This run uses the ASAP7 PDK with modified .lib files. The gates' delay, capacitance and power values were changed, so the results differ from those of the original ASAP7. The other PDK files (.lef, .gds, wire RC) are unchanged.

[config.mk]
export PLATFORM = asap7
export DESIGN_NAME = lab20_priority_encoder
export DESIGN_NICKNAME = d
export VERILOG_FILES = /design/src/rtl/lab20_priority_encoder.sv
export SDC_FILE = /design/constraint.sdc
export NUM_CORES = 1
export LEC_CHECK = 0
export BC_NLDM_LIB_FILES = /design/modified/asap7sc7p5t_AO_RVT_FF_nldm_211120.lib /design/modified/asap7sc7p5t_INVBUF_RVT_FF_nldm_220122.lib /design/modified/asap7sc7p5t_OA_RVT_FF_nldm_211120.lib /design/modified/asap7sc7p5t_SIMPLE_RVT_FF_nldm_211120.lib /design/modified/asap7sc7p5t_SEQ_RVT_FF_nldm_220123.lib
export BUFFER_PORTS_ARGS = -buffer_cell BUFx2_ASAP7_75t_R
export CAP_MARGIN = 20
export CORE_AREA = 0.8 0.8 5.4 10
export CORNER = BC
export DETAILED_ROUTE_END_ITERATION = 12
export DIE_AREA = 0 0 6.2 10.8
export GPL_ROUTABILITY_DRIVEN = 0
export SKIP_LAST_GASP = 1
export SYNTH_ARGS = -nofsm -noshare
export SYNTH_HDL_FRONTEND = slang
export SYNTH_SLANG_ARGS = --single-unit
[constraint.sdc]
# times in ps, capacitances in fF
create_clock -name clk -period 200 [get_ports clk]
set_clock_uncertainty 10 [all_clocks]
set_input_delay 40 -clock clk [delete_from_list [all_inputs] [get_ports clk]]
set_output_delay 40 -clock clk [all_outputs]
set_load 5 [all_outputs]
[src/rtl/lab20_priority_encoder.sv]
// Registered N-to-log2(N) encoder with strict/MSB/LSB/round-robin modes; 1-cycle latency.
// in_ready drops only while a result is held and out_ready=0; the held result stays frozen.
module lab20_priority_encoder #(
  parameter int DATA_SIZE = 2,
  parameter int CNT_W     = 8
) (
  input  logic                       clk,
  input  logic                       rst_n,
  input  logic [(1<<DATA_SIZE)-1:0]  i,
  input  logic [1:0]                 mode,
  input  logic                       in_valid,
  output logic                       in_ready,
  output logic [DATA_SIZE-1:0]       y,
  output logic                       flag_valid,
  output logic                       multi_hot,
  output logic                       out_valid,
  input  logic                       out_ready,
  input  logic                       err_clr,
  output logic [CNT_W-1:0]           err_cnt
);

  localparam int N = 1 << DATA_SIZE;

  localparam logic [1:0] MODE_STRICT = 2'd0;
  localparam logic [1:0] MODE_MSB    = 2'd1;
  localparam logic [1:0] MODE_LSB    = 2'd2;
  localparam logic [1:0] MODE_RR     = 2'd3;

  logic                 out_valid_q, out_valid_d;
  logic [DATA_SIZE-1:0] y_q, y_d;
  logic                 flag_q, flag_d;
  logic                 multi_q, multi_d;
  logic [DATA_SIZE-1:0] ptr_q, ptr_d;
  logic [CNT_W-1:0]     err_q, err_d;

  logic [DATA_SIZE:0]   popcnt;
  logic [DATA_SIZE-1:0] msb_idx;
  logic [DATA_SIZE-1:0] lsb_idx;
  logic [DATA_SIZE-1:0] rr_idx;
  logic [DATA_SIZE-1:0] rr_probe;
  logic                 any_set;
  logic                 accept;

  assign in_ready = !out_valid_q || out_ready;
  assign accept   = in_valid && in_ready;
  assign any_set  = |i;

  // Index scans: ascending loop leaves the highest set bit, descending the lowest.
  always_comb begin
    popcnt   = '0;
    msb_idx  = '0;
    lsb_idx  = '0;
    rr_idx   = '0;
    rr_probe = '0;
    for (int j = 0; j < N; j++) begin
      popcnt = popcnt + (DATA_SIZE+1)'(i[j]);
      if (i[j]) msb_idx = DATA_SIZE'(j);
    end
    for (int j = N-1; j >= 0; j--) begin
      if (i[j]) lsb_idx = DATA_SIZE'(j);
    end
    // Walk ptr+N-1 down to ptr so the final hit is the first one in search order.
    for (int j = N-1; j >= 0; j--) begin
      rr_probe = ptr_q + DATA_SIZE'(j);
      if (i[rr_probe]) rr_idx = rr_probe;
    end
  end

  always_comb begin
    y_d         = y_q;
    flag_d      = flag_q;
    multi_d     = multi_q;
    out_valid_d = out_valid_q;
    ptr_d       = ptr_q;
    err_d       = err_q;

    if (accept) begin
      out_valid_d = 1'b1;
      multi_d     = (popcnt >= (DATA_SIZE+1)'(2));
      y_d         = '0;
      flag_d      = 1'b0;
      case (mode)
        MODE_STRICT: begin
          if (popcnt == (DATA_SIZE+1)'(1)) begin
            y_d    = lsb_idx;
            flag_d = 1'b1;
          end
        end
        MODE_MSB: begin
          if (any_set) begin
            y_d    = msb_idx;
            flag_d = 1'b1;
          end
        end
        MODE_LSB: begin
          if (any_set) begin
            y_d    = lsb_idx;
            flag_d = 1'b1;
          end
        end
        MODE_RR: begin
          if (any_set) begin
            y_d    = rr_idx;
            flag_d = 1'b1;
            ptr_d  = rr_idx + DATA_SIZE'(1);
          end
        end
        default: ;
      endcase
      if (!flag_d && (err_q != '1)) err_d = err_q + CNT_W'(1);
    end else if (out_ready) begin
      out_valid_d = 1'b0;
    end

    if (err_clr) err_d = '0;
  end

  always_ff @(posedge clk or negedge rst_n) begin
    if (!rst_n) begin
      out_valid_q <= 1'b0;
      y_q         <= '0;
      flag_q      <= 1'b0;
      multi_q     <= 1'b0;
      ptr_q       <= '0;
      err_q       <= '0;
    end else begin
      out_valid_q <= out_valid_d;
      y_q         <= y_d;
      flag_q      <= flag_d;
      multi_q     <= multi_d;
      ptr_q       <= ptr_d;
      err_q       <= err_d;
    end
  end

  assign out_valid  = out_valid_q;
  assign y          = y_q;
  assign flag_valid = flag_q;
  assign multi_hot  = multi_q;
  assign err_cnt    = err_q;

endmodule

[asap7_excerpts/config.mk]
# Some lines of asap7/config.mk
# A value set with ?= is a default, which the design's own settings replace.
export DONT_USE_CELLS          = *x1p*_ASAP7* *xp*_ASAP7*
export DONT_USE_CELLS          += SDF* ICG*
export IO_PLACER_H             ?= M4
export IO_PLACER_V             ?= M5
export MIN_ROUTING_LAYER       ?= M2
export MIN_CLK_ROUTING_LAYER   ?= M4
export MAX_ROUTING_LAYER       ?= M7
[asap7_excerpts/tech.lef]
# Some lines of asap7/lef/asap7_tech_1x_201209.lef
LAYER M1
  TYPE ROUTING ;
  DIRECTION VERTICAL ;
  PITCH 0.036 ;
  WIDTH 0.018 ;
END M1
LAYER M2
  TYPE ROUTING ;
  DIRECTION HORIZONTAL ;
  WIDTH 0.018 ;
  PITCH 0.045 0.036 ;
END M2
LAYER M3
  TYPE ROUTING ;
  DIRECTION VERTICAL ;
  PITCH 0.036 ;
  WIDTH 0.018 ;
END M3
LAYER M4
  TYPE ROUTING ;
  DIRECTION HORIZONTAL ;
  PITCH 0.048 ;
  WIDTH 0.024 ;
END M4
LAYER M5
  TYPE ROUTING ;
  DIRECTION VERTICAL ;
  PITCH 0.048 ;
  WIDTH 0.024 ;
END M5
LAYER M6
  TYPE ROUTING ;
  DIRECTION HORIZONTAL ;
  PITCH 0.064 ;
  WIDTH 0.032 ;
END M6
LAYER M7
  TYPE ROUTING ;
  DIRECTION VERTICAL ;
  PITCH 0.064 ;
  WIDTH 0.032 ;
  TYPE ROUTING ;
  DIRECTION VERTICAL ;
END M7
# Some lines of asap7/lef/asap7sc7p5t_28_R_1x_220121a.lef
SITE asap7sc7p5t
  CLASS CORE ;
  SIZE 0.054 BY 0.270 ;
END asap7sc7p5t
[asap7_excerpts/setRC.tcl]
# Some lines of asap7/setRC.tcl
# Resistance in kohm and capacitance in fF, per um of wire. Final timing uses extracted values instead.
set_layer_rc -layer M2 -resistance 4.62311E-02 -capacitance 1.84542E-01
set_layer_rc -layer M3 -resistance 3.63251E-02 -capacitance 1.53955E-01
set_layer_rc -layer M4 -resistance 2.03083E-02 -capacitance 1.89434E-01
set_layer_rc -layer M5 -resistance 1.93005E-02 -capacitance 1.71593E-01
set_layer_rc -layer M6 -resistance 1.18619E-02 -capacitance 1.76146E-01
set_layer_rc -layer M7 -resistance 1.25311E-02 -capacitance 1.47030E-01
set_wire_rc -signal -resistance 3.23151E-02 -capacitance 1.73323E-01
set_wire_rc -clock -resistance 5.13971E-02 -capacitance 1.44549E-01
[asap7_excerpts/modified/cells.lib]
/* modified .lib: these are not the original PDK's values */
/* Excerpt of the modified library that the flow read. Cells: for some kinds of gate, the type with
   the most total area after synthesis (run 1). It also covers part of the worst setup path after
   synthesis (run 1). Some of that path's arcs have their delay table, with only the index points
   near the path's slews and loads. Where several tables fit an arc's edges, the slowest sets its
   delay; tables that set no delay on this path are left out. The other tables are samples, cut to
   their first index points. All files have the units and conditions of the first. Other cells,
   attributes and tables are omitted. */
/* /design/modified/asap7sc7p5t_AO_RVT_FF_nldm_211120.lib (modified) */
library (asap7sc7p5t_AO_RVT_FF_nldm_211120) {
  delay_model : table_lookup;
  capacitive_load_unit (1,ff);
  leakage_power_unit : "1pW";
  time_unit : "1ps";
  voltage_unit : "1V";
  nom_voltage : 0.77;
  lu_table_template (delay_template_7x7_x1) {
    variable_1 : input_net_transition;
    variable_2 : total_output_net_capacitance;
  }
  cell (AO21x1_ASAP7_75t_R) {
    area : 0.08748;
    leakage_power () {
      value : 68.8927;
    }
    pin (Y) {
      direction : output;
      function : "(A1 * A2) + (B)";
    }
    pin (A1) {
      direction : input;
      capacitance : 0.613808;
      rise_capacitance : 0.613808;
      fall_capacitance : 0.605481;
    }
    pin (A2) {
      direction : input;
      capacitance : 0.627831;
      rise_capacitance : 0.627831;
      fall_capacitance : 0.627661;
    }
    pin (B) {
      direction : input;
      capacitance : 0.628118;
      rise_capacitance : 0.62055;
      fall_capacitance : 0.628118;
    }
  }
  cell (AO221x1_ASAP7_75t_R) {
    area : 0.1458;
    pin (Y) {
      direction : output;
      function : "(A1 * A2) + (B1 * B2) + (C)";
      timing () {
        related_pin : "B2";
        timing_sense : positive_unate;
        timing_type : combinational;
        when : "(A1 * !A2 * B1 * !C)";
        cell_fall (delay_template_7x7_x1) {
          index_1 ("5, 10");
          index_2 ("0.72, 1.44");
          values ( \
            "16.0659, 18.1739", \
            "17.0581, 19.1686" \
          );
        }
      }
    }
    pin (A1) {
      direction : input;
      capacitance : 0.519154;
      rise_capacitance : 0.511711;
      fall_capacitance : 0.519154;
    }
    pin (A2) {
      direction : input;
      capacitance : 0.48531;
      rise_capacitance : 0.482494;
      fall_capacitance : 0.48531;
    }
    pin (B1) {
      direction : input;
      capacitance : 0.564731;
      rise_capacitance : 0.564717;
      fall_capacitance : 0.564731;
    }
    pin (B2) {
      direction : input;
      capacitance : 0.53221;
      rise_capacitance : 0.53221;
      fall_capacitance : 0.527186;
    }
    pin (C) {
      direction : input;
      capacitance : 0.529068;
      rise_capacitance : 0.521421;
      fall_capacitance : 0.529068;
    }
  }
}
/* /design/modified/asap7sc7p5t_INVBUF_RVT_FF_nldm_220122.lib (modified) */
library (asap7sc7p5t_INVBUF_RVT_FF_nldm_211120) {
  lu_table_template (delay_template_7x7_x1) {
    variable_1 : input_net_transition;
    variable_2 : total_output_net_capacitance;
  }
  power_lut_template (power_template_7x7_x1) {
    variable_1 : input_transition_time;
    variable_2 : total_output_net_capacitance;
  }
  cell (BUFx6f_ASAP7_75t_R) {
    area : 0.1458;
    leakage_power () {
      value : 300.07;
    }
    pin (Y) {
      direction : output;
      function : "A";
      timing () {
        related_pin : "A";
        timing_sense : positive_unate;
        timing_type : combinational;
        cell_fall (delay_template_7x7_x1) {
          index_1 ("5, 10");
          index_2 ("5.76, 11.52, 23.04");
          values ( \
            "12.6283, 15.232, 19.8508", \
            "14.2349, 16.8577, 21.4672" \
          );
        }
      }
    }
    pin (A) {
      direction : input;
      capacitance : 1.38649;
      rise_capacitance : 1.38649;
      fall_capacitance : 1.3828;
    }
  }
  cell (INVx1_ASAP7_75t_R) {
    area : 0.04374;
    leakage_power () {
      value : 20.222;
    }
    pin (Y) {
      direction : output;
      function : "!A";
      timing () {
        related_pin : "A";
        timing_sense : negative_unate;
        timing_type : combinational;
        cell_rise (delay_template_7x7_x1) {
          index_1 ("5, 10, 20");
          index_2 ("2.88, 5.76");
          values ( \
            "5.68807, 9.61938", \
            "6.54586, 10.4977", \
            "8.35864, 12.3125" \
          );
        }
      }
      internal_power () {
        related_pin : "A";
        rise_power (power_template_7x7_x1) {
          index_1 ("5, 10");
          index_2 ("0.72, 1.44");
          values ( \
            "0.145186, 0.149528", \
            "0.139789, 0.142403" \
          );
        }
      }
    }
    pin (A) {
      direction : input;
      capacitance : 0.622182;
      rise_capacitance : 0.622147;
      fall_capacitance : 0.622182;
    }
  }
}
/* /design/modified/asap7sc7p5t_OA_RVT_FF_nldm_211120.lib (modified) */
library (asap7sc7p5t_OA_RVT_FF_nldm_211120) {
  lu_table_template (delay_template_7x7_x1) {
    variable_1 : input_net_transition;
    variable_2 : total_output_net_capacitance;
  }
  cell (OA21x2_ASAP7_75t_R) {
    area : 0.10206;
    leakage_power () {
      value : 130.232;
    }
    pin (Y) {
      direction : output;
      function : "(A1 * B) + (A2 * B)";
      timing () {
        related_pin : "A1";
        timing_sense : positive_unate;
        timing_type : combinational;
        cell_rise (delay_template_7x7_x1) {
          index_1 ("5, 10, 20");
          index_2 ("1.44, 2.88");
          values ( \
            "13.2553, 15.4", \
            "14.4939, 16.6391", \
            "16.8685, 18.9916" \
          );
        }
      }
    }
    pin (A1) {
      direction : input;
      capacitance : 0.593623;
      rise_capacitance : 0.585715;
      fall_capacitance : 0.593623;
    }
    pin (A2) {
      direction : input;
      capacitance : 0.62255;
      rise_capacitance : 0.62255;
      fall_capacitance : 0.622484;
    }
    pin (B) {
      direction : input;
      capacitance : 0.610868;
      rise_capacitance : 0.610868;
      fall_capacitance : 0.604082;
    }
  }
}
/* /design/modified/asap7sc7p5t_SIMPLE_RVT_FF_nldm_211120.lib (modified) */
library (asap7sc7p5t_SIMPLE_RVT_FF_nldm_250407) {
  lu_table_template (delay_template_7x7) {
    variable_1 : input_net_transition;
    variable_2 : total_output_net_capacitance;
  }
  power_lut_template (power_template_7x7) {
    variable_1 : input_transition_time;
    variable_2 : total_output_net_capacitance;
  }
  cell (AND3x1_ASAP7_75t_R) {
    area : 0.08748;
    cell_leakage_power : 50.2962;
    leakage_power () {
      value : 50.2962;
    }
    pin (Y) {
      direction : output;
      function : "(A * B * C)";
    }
    pin (A) {
      direction : input;
      capacitance : 0.653322;
      rise_capacitance : 0.652422;
      fall_capacitance : 0.653322;
    }
    pin (B) {
      direction : input;
      capacitance : 0.612447;
      rise_capacitance : 0.612447;
      fall_capacitance : 0.601276;
    }
    pin (C) {
      direction : input;
      capacitance : 0.645417;
      rise_capacitance : 0.645417;
      fall_capacitance : 0.633478;
    }
  }
  cell (AND3x2_ASAP7_75t_R) {
    area : 0.10206;
    pin (Y) {
      direction : output;
      function : "(A * B * C)";
      timing () {
        related_pin : "C";
        timing_sense : positive_unate;
        timing_type : combinational;
        cell_rise (delay_template_7x7) {
          index_1 ("10, 20, 40");
          index_2 ("1.44, 2.88");
          values ( \
            "18.1075, 20.5665", \
            "19.1806, 21.6409", \
            "20.871, 23.3788" \
          );
        }
      }
    }
    pin (A) {
      direction : input;
      capacitance : 0.654126;
      rise_capacitance : 0.653265;
      fall_capacitance : 0.654126;
    }
    pin (B) {
      direction : input;
      capacitance : 0.612335;
      rise_capacitance : 0.612335;
      fall_capacitance : 0.60135;
    }
    pin (C) {
      direction : input;
      capacitance : 0.645518;
      rise_capacitance : 0.645518;
      fall_capacitance : 0.633676;
    }
  }
  cell (FAx1_ASAP7_75t_R) {
    area : 0.20412;
    cell_leakage_power : 107.618;
    leakage_power () {
      value : 107.618;
    }
    pin (CON) {
      direction : output;
      function : "(!A * !B) + (!A * !CI) + (!B * !CI)";
    }
    pin (SN) {
      direction : output;
      function : "(A * B * !CI) + (A * !B * CI) + (!A * B * CI) + (!A * !B * !CI)";
      timing () {
        related_pin : "A";
        timing_sense : non_unate;
        timing_type : combinational;
        cell_fall (delay_template_7x7) {
          index_1 ("5, 10, 20");
          index_2 ("1.44, 2.88");
          values ( \
            "21.2148, 31.7931", \
            "22.0183, 32.6122", \
            "23.4342, 34.0647" \
          );
        }
      }
    }
    pin (A) {
      direction : input;
      capacitance : 1.61419;
      rise_capacitance : 1.61419;
      fall_capacitance : 1.61271;
    }
    pin (B) {
      direction : input;
      capacitance : 1.77116;
      rise_capacitance : 1.76858;
      fall_capacitance : 1.77116;
    }
    pin (CI) {
      direction : input;
      capacitance : 1.30452;
      rise_capacitance : 1.30274;
      fall_capacitance : 1.30452;
    }
  }
  cell (NAND2x1_ASAP7_75t_R) {
    area : 0.08748;
    cell_leakage_power : 62.7996;
    leakage_power () {
      value : 62.7996;
    }
    pin (Y) {
      direction : output;
      function : "(!A) + (!B)";
      timing () {
        related_pin : "B";
        timing_sense : negative_unate;
        timing_type : combinational;
        cell_rise (delay_template_7x7) {
          index_1 ("5, 10, 20");
          index_2 ("0.72, 1.44, 2.88");
          values ( \
            "6.16731, 8.22897, 12.1544", \
            "7.72583, 9.81723, 13.7513", \
            "9.94574, 12.7116, 17.0922" \
          );
        }
      }
      internal_power () {
        related_pin : "B";
        rise_power (power_template_7x7) {
          index_1 ("5, 10");
          index_2 ("0.72, 1.44, 2.88");
          values ( \
            "0.214963, 0.235024, 0.25338", \
            "0.196059, 0.213464, 0.233709" \
          );
        }
      }
    }
    pin (A) {
      direction : input;
      capacitance : 0.884764;
      rise_capacitance : 0.884764;
      fall_capacitance : 0.857154;
    }
    pin (B) {
      direction : input;
      capacitance : 0.886051;
      rise_capacitance : 0.884731;
      fall_capacitance : 0.886051;
    }
  }
  cell (NOR2x1_ASAP7_75t_R) {
    area : 0.08748;
    cell_leakage_power : 42.6618;
    leakage_power () {
      value : 42.6618;
    }
    pin (Y) {
      direction : output;
      function : "(!A * !B)";
      timing () {
        related_pin : "A";
        timing_sense : negative_unate;
        timing_type : combinational;
        cell_rise (delay_template_7x7) {
          index_1 ("5, 10");
          index_2 ("0.72, 1.44, 2.88");
          values ( \
            "4.8051, 6.14292, 8.75952", \
            "5.6682, 7.04872, 9.67841" \
          );
        }
      }
    }
    pin (A) {
      direction : input;
      capacitance : 1.29643;
      rise_capacitance : 1.25277;
      fall_capacitance : 1.29643;
    }
    pin (B) {
      direction : input;
      capacitance : 1.31399;
      rise_capacitance : 1.31399;
      fall_capacitance : 1.31165;
    }
  }
  cell (OR3x1_ASAP7_75t_R) {
    area : 0.08748;
    cell_leakage_power : 46.5963;
    leakage_power () {
      value : 46.5963;
    }
    pin (Y) {
      direction : output;
      function : "(A) + (B) + (C)";
    }
    pin (A) {
      direction : input;
      capacitance : 0.647158;
      rise_capacitance : 0.647158;
      fall_capacitance : 0.645942;
    }
    pin (B) {
      direction : input;
      capacitance : 0.607055;
      rise_capacitance : 0.595445;
      fall_capacitance : 0.607055;
    }
    pin (C) {
      direction : input;
      capacitance : 0.639805;
      rise_capacitance : 0.626831;
      fall_capacitance : 0.639805;
    }
  }
  cell (OR5x1_ASAP7_75t_R) {
    area : 0.11664;
    pin (Y) {
      direction : output;
      function : "(A) + (B) + (C) + (D) + (E)";
      timing () {
        related_pin : "D";
        timing_sense : positive_unate;
        timing_type : combinational;
        cell_fall (delay_template_7x7) {
          index_1 ("5, 10");
          index_2 ("0.72, 1.44, 2.88, 5.76");
          values ( \
            "19.2295, 21.1979, 24.3953, 29.6616", \
            "19.8083, 21.7777, 24.9669, 30.2391" \
          );
        }
      }
    }
    pin (A) {
      direction : input;
      capacitance : 0.561667;
      rise_capacitance : 0.561667;
      fall_capacitance : 0.559782;
    }
    pin (B) {
      direction : input;
      capacitance : 0.517253;
      rise_capacitance : 0.505973;
      fall_capacitance : 0.517253;
    }
    pin (C) {
      direction : input;
      capacitance : 0.515269;
      rise_capacitance : 0.503442;
      fall_capacitance : 0.515269;
    }
    pin (D) {
      direction : input;
      capacitance : 0.515671;
      rise_capacitance : 0.502925;
      fall_capacitance : 0.515671;
    }
    pin (E) {
      direction : input;
      capacitance : 0.556033;
      rise_capacitance : 0.542474;
      fall_capacitance : 0.556033;
    }
  }
  cell (TIEHIx1_ASAP7_75t_R) {
    area : 0.04374;
    cell_leakage_power : 0.56215;
    leakage_power () {
      value : 0.56215;
    }
    pin (H) {
      direction : output;
      function : "1";
    }
  }
  cell (XOR2x2_ASAP7_75t_R) {
    area : 0.16038;
    cell_leakage_power : 167.183;
    leakage_power () {
      value : 167.183;
    }
    pin (Y) {
      direction : output;
      function : "(A * !B) + (!A * B)";
      timing () {
        related_pin : "B";
        timing_sense : positive_unate;
        timing_type : combinational;
        when : "!A";
        cell_fall (delay_template_7x7) {
          index_1 ("20, 40");
          index_2 ("1.44, 2.88, 5.76");
          values ( \
            "18.5032, 20.6392, 24.1563", \
            "21.7584, 23.9428, 27.5172" \
          );
        }
      }
    }
    pin (A) {
      direction : input;
      capacitance : 0.866369;
      rise_capacitance : 0.799286;
      fall_capacitance : 0.866369;
    }
    pin (B) {
      direction : input;
      capacitance : 0.941114;
      rise_capacitance : 0.941114;
      fall_capacitance : 0.935424;
    }
  }
}
/* /design/modified/asap7sc7p5t_SEQ_RVT_FF_nldm_220123.lib (modified) */
library (asap7sc7p5t_SEQ_RVT_FF_nldm_220123) {
  lu_table_template (delay_template_7x7) {
    variable_1 : input_net_transition;
    variable_2 : total_output_net_capacitance;
  }
  power_lut_template (passive_power_template_7x1) {
    variable_1 : input_transition_time;
  }
  cell (DFFASRHQNx1_ASAP7_75t_R) {
    area : 0.37908;
    leakage_power () {
      value : 171.604;
    }
    pin (QN) {
      direction : output;
      function : "IQN";
      timing () {
        related_pin : "CLK";
        timing_sense : non_unate;
        timing_type : rising_edge;
        cell_rise (delay_template_7x7) {
          index_1 ("5, 10");
          index_2 ("0.72, 1.44, 2.88");
          values ( \
            "36.5745, 40.071, 45.8423", \
            "38.0744, 41.581, 47.3551" \
          );
        }
      }
    }
    pin (CLK) {
      direction : input;
      capacitance : 0.518247;
      rise_capacitance : 0.518247;
      fall_capacitance : 0.518047;
      internal_power () {
        when : "(!D * !RESETN * !SETN * !QN)";
        rise_power (passive_power_template_7x1) {
          index_1 ("5, 10, 20");
          values ( \
            "0.34788, 0.342846, 0.337971" \
          );
        }
      }
    }
    pin (D) {
      direction : input;
      capacitance : 0.642132;
      rise_capacitance : 0.642132;
      fall_capacitance : 0.639126;
    }
    pin (RESETN) {
      direction : input;
      capacitance : 0.826996;
      rise_capacitance : 0.826996;
      fall_capacitance : 0.824312;
    }
    pin (SETN) {
      direction : input;
      capacitance : 1.19939;
      rise_capacitance : 1.19697;
      fall_capacitance : 1.19939;
    }
    ff (IQN,IQNN) {
      clear : "!SETN";
      clocked_on : "CLK";
      next_state : "!D";
      preset : "!RESETN";
    }
  }
}
Results with the modified .lib:
# Cells and area after synthesis (run 1), for the excerpt's cell types
# synth_cell_usage
lib_cell	count	area_um2
DFFASRHQNx1	15	5.686
INVx1	24	1.050
NAND2x1	11	0.962
AO21x1	9	0.787
OR3x1	7	0.612
AND3x1	6	0.525
OA21x2	5	0.510
NOR2x1	4	0.350
XOR2x2	2	0.321
AO221x1	2	0.292
BUFx6f	2	0.292
OR5x1	2	0.233
FAx1	1	0.204
AND3x2	1	0.102
TIEHIx1	1	0.044
types not in the excerpt (14)	32	3.383
all cells	124	15.353

# Slew, load and delay along the worst setup path after synthesis (run 1)
# Ideal clock, no wire load.
# synth_launch
path_type	input port to flip-flop
port_arrival_ps	40.0
# synth_arcs
lib_cell	arc	edges	input_transition_ps	load_cap_fF	cell_delay_ps
BUFx4f	A->Y	fall->fall	0.0	5.35	12.4
INVx1	A->Y	fall->rise	9.5	3.89	7.8
FAx1	A->SN	rise->fall	13.0	2.19	28.0
XOR2x2	B->Y	fall->fall	22.5	1.70	19.3
AO221x1	B2->Y	fall->fall	7.9	1.38	18.6
BUFx6f	A->Y	fall->fall	9.9	6.26	14.4
OR5x1	D->Y	fall->fall	8.3	1.49	21.7
NAND2x1	B->Y	fall->rise	9.8	0.65	7.4
AND3x2	C->Y	rise->rise	13.4	0.64	17.1
# synth_path_end
arrival_time_ps	186.7
t_required_ps	175.5
path_slack_ps	-11.2

Results with the modified .lib:
==> impl_metrics.py, run 1 <==
metrics = {
    "run_status": {
        "outcome": "complete, no violations",
    },
    "pwr": {
        "leakagePower_nw": 8.71,
        "ir_drop_v": 0.00899,
        "internal-power_w": 0.000237,
        "pwr-share-comb": 0.346,
        "p_sw_frac": 0.322,
        "power.density_nw_per_um2": 17200,
        "p_sw_w": 0.000112,
        "p_total_w": 0.000349,
        "sequentialPowerShare": 0.329,
        "p_clk_frac": 0.326,
    },
    "die": {
        "die_h_um": 10.8,
        "core-area_um2": 42.1,
        "core.rowCount": 34,
        "start_util": 0.364,
        "die_w_um": 6.20,
        "pin_count": 25,
        "die_area_um2": 67.0,
    },
    "global_route": {
        "grt_max_degree": 16,
        "grt_pass1_wl_um": 470,
        "grtUsageTotal": 0.0558,
        "grt_pass1_vias": 1150,
        "grt.overflow.total": 0,
    },
    "sta": {
        "final-max-slew-violation-count": 0,
        "fin_ws_ps": 20.5,
        "holdWs_ps": 4.03,
        "setup_violations": 0,
        "fin_crit_sh": 0.898,
        "tightest_slew_ps": 47.6,
        "fmax_mhz": 5570,
        "finalSetupTns_ps": 0,
        "min_period_ps": 180,
        "rsz0062_at_grt": "false",
        "relSlewSlack": 0.851,
        "hold_viol_final": 0,
    },
    "detailed_routing": {
        "wire_per_inst_um": 1.17,
        "wl_m4_um": 25,
        "dr_total_vias": 1202,
        "routed.top_layer": "M5",
        "first_iter_violations": 30,
        "vias_per_cell": 5.11,
        "m2Wirelength_um": 102,
        "wl_m3_um": 137,
        "drc": 0,
        "drtPass1Iterations": 2,
        "antenna_left": 0,
        "wl_um": 275,
    },
    "setup_path": {
        "arrival_ps": 189,
        "crit_chain": "BUFx2 -> INVx4 -> FAx1 -> XOR2x2 -> AO221x1 -> OR5x1 -> NAND2x1 -> AND3x2",
        "r2r_slack_ps": 30,
        "worstSetupEndpointType": "flip-flop",
        "critPathMaxStageDelay_ps": 30,
        "path_class": "in -> reg",
        "critical-path-slowest-cell": "AO221x1",
        "r2r-start": "out_valid",
        "crit_start": "i[0]",
        "cp_max_fo": 9,
        "crit_path_start_kind": "primary input",
        "timing.rr.end": "err_cnt[3]",
        "reg2reg_depth": 5,
        "worstPathRequired_ps": 210,
    },
    "synthesis": {
        "ys_ff_latch": 15,
        "synth.avg_cell_area_um2": 0.124,
        "ys_seq_area_frac": 0.370,
        "synth_area_um2": 15.4,
        "synth_cell_type_count": 29,
        "synth_cells": 124,
        "ys_warn_count": 1,
    },
    "hold_path": {
        "hold_end": "out_valid",
        "worstHoldStart": "in_valid",
        "hold-path-cell-count": 3,
        "hold_class": "in -> reg",
    },
    "finish": {
        "multiInputGateArea_um2": 7.86,
        "final_common_cell": "BUFx2",
        "antenna_cells": 0,
        "layout.nets": 180,
        "ff_latch_area_um2": 5.69,
        "final_cell_mix": "29 x BUFx2, 22 x INVx1, 15 x DFFASRHQNx1, 15 x TIEHIx1, 11 x NAND2x1",
        "layout-drive-gt1-share": 0.341,
        "area_growth_pct": 31.9,
        "fill_cells": 258,
    },
    "clock_tree": {
        "clock_path_buffers": 2,
        "clk_pin_slew_ps": 23,
        "numCtsBuffers": 3,
        "clock_latency_ps": 32,
        "postCtsSetupRepairBufs": 0,
        "cts_tree": "done",
        "cts_sinks": 15,
        "clockRootBuffer": "BUFx2",
        "htree_levels": 1,
    },
    "place": {
        "dp.final_hpwl_um": 226,
        "port_buffers": 24,
        "pre_cts_ws_ps": -12.6,
    },
    "flow_run": {
        "maxCapViolations": 0,
    },
}
worst max-delay path, delay by kind of cell:
family / cells / cell delay (ps)
xor gates and xnor gates: 1 / 22
and+or+nand+nor: 3 / 50
buffers and inverters: 2 / 17
adders and majority gates: 1 / 27
AOI/OAI and AO/OA: 1 / 30
how the worst max path moves through the flow:
stage               slack (ps)         end  depth (start not counted)
floorplan                   -3  err_cnt[3]                          9
global placement           -11  err_cnt[3]                          8
detailed placement         -13  err_cnt[3]                          8
CTS                         22  err_cnt[3]                          8
global route                18  err_cnt[3]                          8
finish                      20  err_cnt[3]                          8
logic make-up after synthesis:
| logic type | synth area share |
|---|---|
| AND/OR/NAND/NOR | 0.300 |
| other | 0.00285 |
| AO/OA/AOI/OAI | 0.166 |
| flip-flops | 0.370 |
| buffers and inverters | 0.115 |
| XOR/XNOR | 0.0323 |
| adder cells (fa/ha/maj) | 0.0133 |
Yosys cell counts:
cell / count / area, um2
AND4x1: 3 / 0.306
BUFx6f: 2 / 0.292
BUFx3: 1 / 0.0875
AND2x2: 3 / 0.262
NOR3x1: 1 / 0.160
BUFx4f: 1 / 0.117
AND3x1: 6 / 0.525
AO221x1: 2 / 0.292
OA22x2: 1 / 0.146
FAx1: 1 / 0.204
TIEHIx1: 1 / 0.0437
AND3x2: 1 / 0.102
XNOR2x1: 1 / 0.175
XOR2x2: 2 / 0.321
OR3x1: 7 / 0.612
INVx1: 24 / 1.05
AO21x1: 9 / 0.787
AOI21x1: 2 / 0.233
OA211x2: 3 / 0.350
OR5x1: 2 / 0.233
AND5x1: 2 / 0.233
OR4x1: 5 / 0.510
OA21x2: 5 / 0.510
DFFASRHQNx1: 15 / 5.69
OAI21x1: 2 / 0.233
OR2x2: 4 / 0.350
NAND2x1: 11 / 0.962
BUFx2: 3 / 0.219
NOR2x1: 4 / 0.350
power by group through the flow:
| stage | clock [W] | sequential, W | combinational (W) |
|---|---|---|---|
| floorplan | 0 | 0.000116 | 0.000101 |
| global placement | 0 | 0.000118 | 0.000120 |
| detailed placement | 0 | 0.000118 | 0.000120 |
| CTS | 0.000115 | 0.000115 | 0.000122 |
| global route | 0.000118 | 0.000116 | 0.000126 |
| finish | 0.000114 | 0.000115 | 0.000121 |
timing repair:
| item | 4_1_cts | 5_1_grt |
|---|---|---|
| endpoints found under the hold margin | 6 | 0 |
| hold buffers | 2 | 0 |
| resized for setup | 0 | 0 |
| endpoints found under the setup margin | 0 | 0 |
metal layers:
| layer | up-vias | global-route usage |
|---|---|---|
| M1 | 481 | - |
| M2 | 647 | 0.123 |
| M3 | 60 | 0.114 |
| M4 | 14 | 0.0196 |
| M5 | 0 | 0.0155 |
| M6 | 0 | 0 |
| M7 | - | 0 |
stage by stage:
step / cell area [um2] / util / cells
after floorplan: 16.3 / - / 138
after global placement: 19.6 / 0.464 / 229
after detailed placement: 19.6 / 0.464 / 229
after CTS: 20.3 / 0.481 / 235
after global routing: 20.3 / 0.481 / 235
final: 20.3 / 0.481 / 235
flip-flops by register name, summed over array words and instances, names as in the netlist:
name and cells:
err_cnt 8, flag_valid 1, multi_hot 1, out_valid 1
ptr_q 2, y 2
cell type report:
class                           count  share of cell area
Multi-Input combinational cell     77               0.388
Sequential cell                    15               0.281
Timing Repair Buffer               32               0.120
Tap cell                           68              0.0979
Inverter                           24              0.0547
Tie cell                           15              0.0324
Clock buffer                        4              0.0266
(Power assumes the default switching activity.)
==> run 2: changes to the inputs <==
--- a/config.mk
+++ b/config.mk
@@ -13,6 +13,7 @@
 export DETAILED_ROUTE_END_ITERATION = 12
 export DIE_AREA = 0 0 6.2 10.8
 export GPL_ROUTABILITY_DRIVEN = 0
+export PLACE_DENSITY_LB_ADDON = 0.05
 export SKIP_LAST_GASP = 1
 export SYNTH_ARGS = -nofsm -noshare
 export SYNTH_HDL_FRONTEND = slang
Results with the modified .lib:
==> impl_metrics.py, run 2 (synthesized netlist as in run 1, its figures left out) <==
metrics = {
    "run_status": {
        "outcome": "complete, no violations",
    },
    "setup_path": {
        "r2r-start": "out_valid",
        "cp_max_fo": 8,
        "reg2reg_depth": 5,
        "arrival_ps": 182,
        "r2r_slack_ps": 32,
        "critPathMaxStageDelay_ps": 28,
        "crit_buf_inv": 2,
        "worstSetupEndpointType": "flip-flop",
        "crit_path_start_kind": "primary input",
        "path_class": "in -> reg",
        "timing.rr.end": "err_cnt[3]",
        "crit_chain": "BUFx2 -> INVx4 -> FAx1 -> XOR2x2 -> AO221x1 -> OR5x1 -> NAND2x1 -> AND3x2",
        "worstPathRequired_ps": 208,
        "crit_start": "i[0]",
        "critical-path-slowest-cell": "AO221x1",
        "critical-path-top-delay-family": "simple AND/OR/NAND/NOR gates",
    },
    "clock_tree": {
        "hold_buffers": 1,
        "clock_latency_ps": 30,
        "cts_resized": 0,
        "htree_levels": 1,
        "cts_tree": "done",
        "numCtsBuffers": 3,
        "clock_path_buffers": 2,
        "clockRootBuffer": "BUFx2",
        "clk_pin_slew_ps": 19,
        "postCtsSetupRepairBufs": 0,
        "cts_sinks": 15,
    },
    "finish": {
        "layout-drive-gt1-share": 0.341,
        "final_common_cell": "BUFx2",
        "layout.nets": 180,
        "antenna_cells": 0,
        "final_cell_mix": "29 x BUFx2, 22 x INVx1, 15 x DFFASRHQNx1, 15 x TIEHIx1, 11 x NAND2x1",
        "utilization": 0.475,
        "design_area_um2": 20.0,
        "largest_reg_flops": 8,
        "area_growth_pct": 30.4,
    },
    "detailed_routing": {
        "vias_per_cell": 4.99,
        "wl_m3_um": 137,
        "routed.top_layer": "M5",
        "antenna_left": 0,
        "wire_per_inst_um": 1.20,
        "wl_m4_um": 22,
        "drtPass1Iterations": 2,
        "wl_um": 282,
        "first_iter_violations": 22,
        "m2Wirelength_um": 112,
        "drc": 0,
        "dr_total_vias": 1172,
    },
    "sta": {
        "hold_viol_final": 0,
        "setup_violations": 0,
        "fmax_mhz": 5750,
        "tightest_slew_ps": 46.2,
        "relSlewSlack": 0.856,
        "final-max-slew-violation-count": 0,
        "fin_crit_sh": 0.870,
        "min_period_ps": 174,
        "finalSetupTns_ps": 0,
        "rsz0062_at_grt": "false",
    },
    "die": {
        "core.rowCount": 34,
        "core-area_um2": 42.1,
        "die_h_um": 10.8,
        "pin_count": 25,
        "die_w_um": 6.20,
        "die_area_um2": 67.0,
        "start_util": 0.364,
    },
    "global_route": {
        "grtUsageTotal": 0.0589,
        "grt_pass1_wl_um": 488,
        "grt_pass1_vias": 1172,
        "grt_max_degree": 16,
        "grt.overflow.total": 0,
    },
    "place": {
        "placed_area_um2": 19.7,
        "port_buffers": 24,
        "dp.final_hpwl_um": 221,
    },
    "pwr": {
        "p_sw_w": 0.000107,
        "power.density_nw_per_um2": 15100,
        "p_sw_frac": 0.352,
        "pwr-share-comb": 0.401,
        "leakagePower_nw": 8.40,
        "p_clk_frac": 0.217,
        "sequentialPowerShare": 0.382,
        "ir_drop_v": 0.00372,
        "p_total_w": 0.000303,
        "internal-power_w": 0.000196,
    },
    "flow_run": {
        "maxCapViolations": 0,
    },
    "hold_path": {
        "hold_class": "in -> async",
    },
}
[run 2: layout make-up]
class,count,area (um2)
repair buffers,32,2.43
well taps,68,1.98
clock buffers,4,0.292
tie cells,15,0.656
inverters,24,1.11
flip-flops and latches,15,5.69
fillers,258,22.1
multi-input cells,77,7.86
[run 2: power by group through the flow]
stage,Combinational [W],Clock [W],Sequential [W]
after floorplan,0.000101,0,0.000116
after global placement,0.000122,0,0.000119
after detailed placement,0.000122,0,0.000118
after CTS,0.000122,0.0000680,0.000116
after global routing,0.000128,0.0000707,0.000117
final,0.000121,0.0000658,0.000116
[run 2: how the worst max path moves through the flow]
stage	to	slack, ps	depth (start not counted)
floorplan	err_cnt[3]	-3	9
global placement	err_cnt[3]	-5	8
detailed placement	err_cnt[3]	-5	8
CTS	err_cnt[3]	28	8
global route	err_cnt[3]	22	8
finish	err_cnt[3]	26	8
[run 2: layer usage]
metal / vias to the layer above / GRT usage
M1: 481 / -
M7: - / 0
M4: 14 / 0.0176
M5: 0 / 0.0200
M6: 0 / 0
M3: 50 / 0.120
M2: 627 / 0.130
[run 2: per-stage QoR]
stage | cells | hold slack, ps | setup WS (ps)
after floorplan | 138 | 13.3 | -3.15
after global placement | 230 | 31.6 | -4.51
after detailed placement | 230 | 31.5 | -5.35
after CTS | 235 | 1.34 | 27.5
after global routing | 235 | 1.16 | 21.8
final | 235 | 1.45 | 26.0
==> run 3: changes to the inputs <==
--- a/config.mk
+++ b/config.mk
@@ -5,13 +5,14 @@
 export SDC_FILE = /design/constraint.sdc
 export NUM_CORES = 1
 export LEC_CHECK = 0
+export ABC_AREA = 1
 export BC_NLDM_LIB_FILES = /design/modified/asap7sc7p5t_AO_RVT_FF_nldm_211120.lib /design/modified/asap7sc7p5t_INVBUF_RVT_FF_nldm_220122.lib /design/modified/asap7sc7p5t_OA_RVT_FF_nldm_211120.lib /design/modified/asap7sc7p5t_SIMPLE_RVT_FF_nldm_211120.lib /design/modified/asap7sc7p5t_SEQ_RVT_FF_nldm_220123.lib
 export BUFFER_PORTS_ARGS = -buffer_cell BUFx2_ASAP7_75t_R
 export CAP_MARGIN = 20
-export CORE_AREA = 0.8 0.8 5.4 10
+export CORE_AREA = 0.8 0.8 5.9 11.1
 export CORNER = BC
 export DETAILED_ROUTE_END_ITERATION = 12
-export DIE_AREA = 0 0 6.2 10.8
+export DIE_AREA = 0 0 6.7 11.9
 export GPL_ROUTABILITY_DRIVEN = 0
 export PLACE_DENSITY_LB_ADDON = 0.05
 export SKIP_LAST_GASP = 1
Results with the modified .lib:
==> impl_metrics.py, run 3 <==
metrics = {
    "global_route": {
        "grt_max_degree": 16,
        "grt_pass1_wl_um": 587,
        "grt.overflow.total": 0,
        "grt_pass1_vias": 1409,
        "grtUsageTotal": 0.0576,
    },
    "setup_path": {
        "cpMostUsedCell": "NOR2x1",
        "crit_chain": "INVx1 -> NOR2x1 -> OAI21x1 -> NAND2x1 -> AOI21x1 -> NOR2x1 -> OAI21x1 -> NOR2x1 -> NOR2x1",
        "critical-path-slowest-cell": "DFFASRHQNx1",
        "arrival_ps": 199,
        "crit_path_start_kind": "flip-flop",
        "cp_max_fo": 7,
        "worstSetupEndpointType": "flip-flop",
        "r2r_slack_ps": 10,
        "path_class": "reg -> reg",
        "critPathMaxStageDelay_ps": 58,
        "worstPathRequired_ps": 210,
    },
    "synthesis": {
        "synth_common_cells": "43 x NOR2x1, 41 x INVx1, 16 x AOI21x1, 16 x OAI21x1, 15 x DFFASRHQNx1",
        "ys.flop_type": "DFFASRHQNx1",
        "synth_top_area_frac": 0.293,
        "async_flop_share": 1.00,
        "ys_warn_count": 1,
        "synth_cell_type_count": 26,
        "synthTopCellsByArea": "DFFASRHQNx1 29%, NOR2x1 19%, AOI21x1 9.6%, OAI21x1 9.6%, INVx1 9.2%",
        "synth_cells": 173,
        "synth_area_um2": 19.4,
        "ys_ff_latch": 15,
        "synth.avg_cell_area_um2": 0.112,
        "yosysTopAreaCell": "DFFASRHQNx1",
        "ys_seq_area_frac": 0.293,
        "yosys.cell_count.top_type": "NOR2x1",
    },
    "die": {
        "die_h_um": 11.9,
        "die_w_um": 6.70,
        "die_area_um2": 79.7,
        "core.rowCount": 38,
        "core-area_um2": 52.1,
        "pin_count": 25,
        "start_util": 0.372,
    },
    "detailed_routing": {
        "drc": 0,
        "wire_per_inst_um": 1.11,
        "vias_per_cell": 4.74,
        "antenna_left": 0,
        "drtPass1Iterations": 4,
        "wl_um": 337,
        "first_iter_violations": 10,
        "dr_total_vias": 1436,
    },
    "finish": {
        "layout.nets": 240,
        "antenna_cells": 0,
        "final_common_cell": "NOR2x1",
        "layout-drive-gt1-share": 0.242,
        "area_growth_pct": 30.3,
        "largest_reg_flops": 8,
        "final_cell_mix": "43 x NOR2x1, 41 x INVx1, 28 x BUFx2",
    },
    "sta": {
        "rsz0062_at_grt": "false",
        "setup_violations": 0,
        "hold_viol_final": 0,
        "fin_crit_sh": 0.948,
        "min_period_ps": 190,
        "holdWs_ps": 1.56,
        "finalSetupTns_ps": 0,
        "relSlewSlack": 0.847,
        "fmax_mhz": 5270,
        "final-max-slew-violation-count": 0,
        "tightest_slew_ps": 48.9,
    },
    "clock_tree": {
        "htree_levels": 1,
        "clk_pin_slew_ps": 19,
        "postCtsSetupRepairBufs": 0,
        "numCtsBuffers": 3,
        "clockRootBuffer": "BUFx2",
        "cts_tree": "done",
        "clock_latency_ps": 30,
        "clock_path_buffers": 2,
        "hold_buffers": 0,
        "cts_resized": 0,
        "cts_sinks": 15,
    },
    "pwr": {
        "leakagePower_nw": 11.3,
        "power.density_nw_per_um2": 23900,
        "ir_drop_v": 0.0100,
    },
    "place": {
        "dp.final_hpwl_um": 285,
        "port_buffers": 24,
    },
    "flow_run": {
        "maxCapViolations": 0,
    },
    "run_status": {
        "outcome": "complete, no violations",
    },
    "hold_path": {
        "hold_class": "in -> async",
    },
}
==> run 3: cell count changes after synthesis, sizes merged, moves of 4 or more <==
| cell | change |
|---|---|
| OAI21 | +14 |
| INV | +20 |
| AOI21 | +14 |
| OA21 | -5 |
| NOR2 | +41 |
| AND3 | -4 |
| OR3 | -5 |
| BUF | -5 |
==> run 3: layout make-up <==
type / instances / area, um2
repair buffers: 38 / 2.97
multi-input cells: 111 / 11.5
tie cells: 15 / 0.656
inverters: 44 / 1.97
well taps: 76 / 2.22
flip-flops and latches: 15 / 5.69
fillers: 324 / 26.8
clock buffers: 4 / 0.292
==> run 3: path summary, 6_finish.rpt <==
| check | from | end | cells past startpoint |
|---|---|---|---|
| setup / recovery | ptr_q[0] | ptr_q[1] | 9 |
| hold / removal | rst_n | err_cnt[5] | 1 |
| setup reg to reg | ptr_q[0] | ptr_q[1] | 9 |
| hold reg to reg | flag_valid | flag_valid | 1 |
| max in group asynchronous | rst_n | err_cnt[2] | 1 |
| min in group clk | in_valid | out_valid | 2 |
==> run 3: cells by family after synthesis <==
family                   after synthesis  synth area share
AO/OA/AOI/OAI                         40             0.235
XOR/XNOR                               1           0.00827
adder cells (fa/ha/maj)                1            0.0105
buffers and inverters                 46             0.113
flip-flops                            15             0.293
other                                  1           0.00226
AND/OR/NAND/NOR                       69             0.338
==> run 3: layer usage <==
layer	vias up	global-route usage	routed length, um
M1	619	-	-
M2	748	0.141	148
M3	61	0.112	155
M4	8	0.0149	24
M5	0	0.0148	8
M6	0	0	0
M7	-	0	0
==> run 3: through the flow <==
stage          instances  utilization  power (W)  worst slack (ps)  cell area, um2
3_5_place_dp         299        0.480   0.000543              12.3            25.0
3_3_place_gp         299        0.480   0.000545              12.4            25.0
6_report             303        0.485   0.000603              10.3            25.3
5_1_grt              303        0.485   0.000635              2.87            25.3
2_1_floorplan        187            -   0.000487              17.8            20.0
4_1_cts              303        0.485   0.000610              10.6            25.3
==> run 3: where the power goes <==
part	total, W	internal [W]	switching (W)
clock	0.0000660	0.0000294	0.0000366
sequential	0.000125	0.000106	0.0000195
combinational	0.000412	0.000160	0.000252
total	0.000603	0.000295	0.000308
==> run 3: critical path: cells and delay by family (launching register included) <==
kind / cells / cell delay [ps]
buf+inv: 1 / 21
compound gates: 3 / 37
simple gates: 5 / 50
flops: 1 / 58
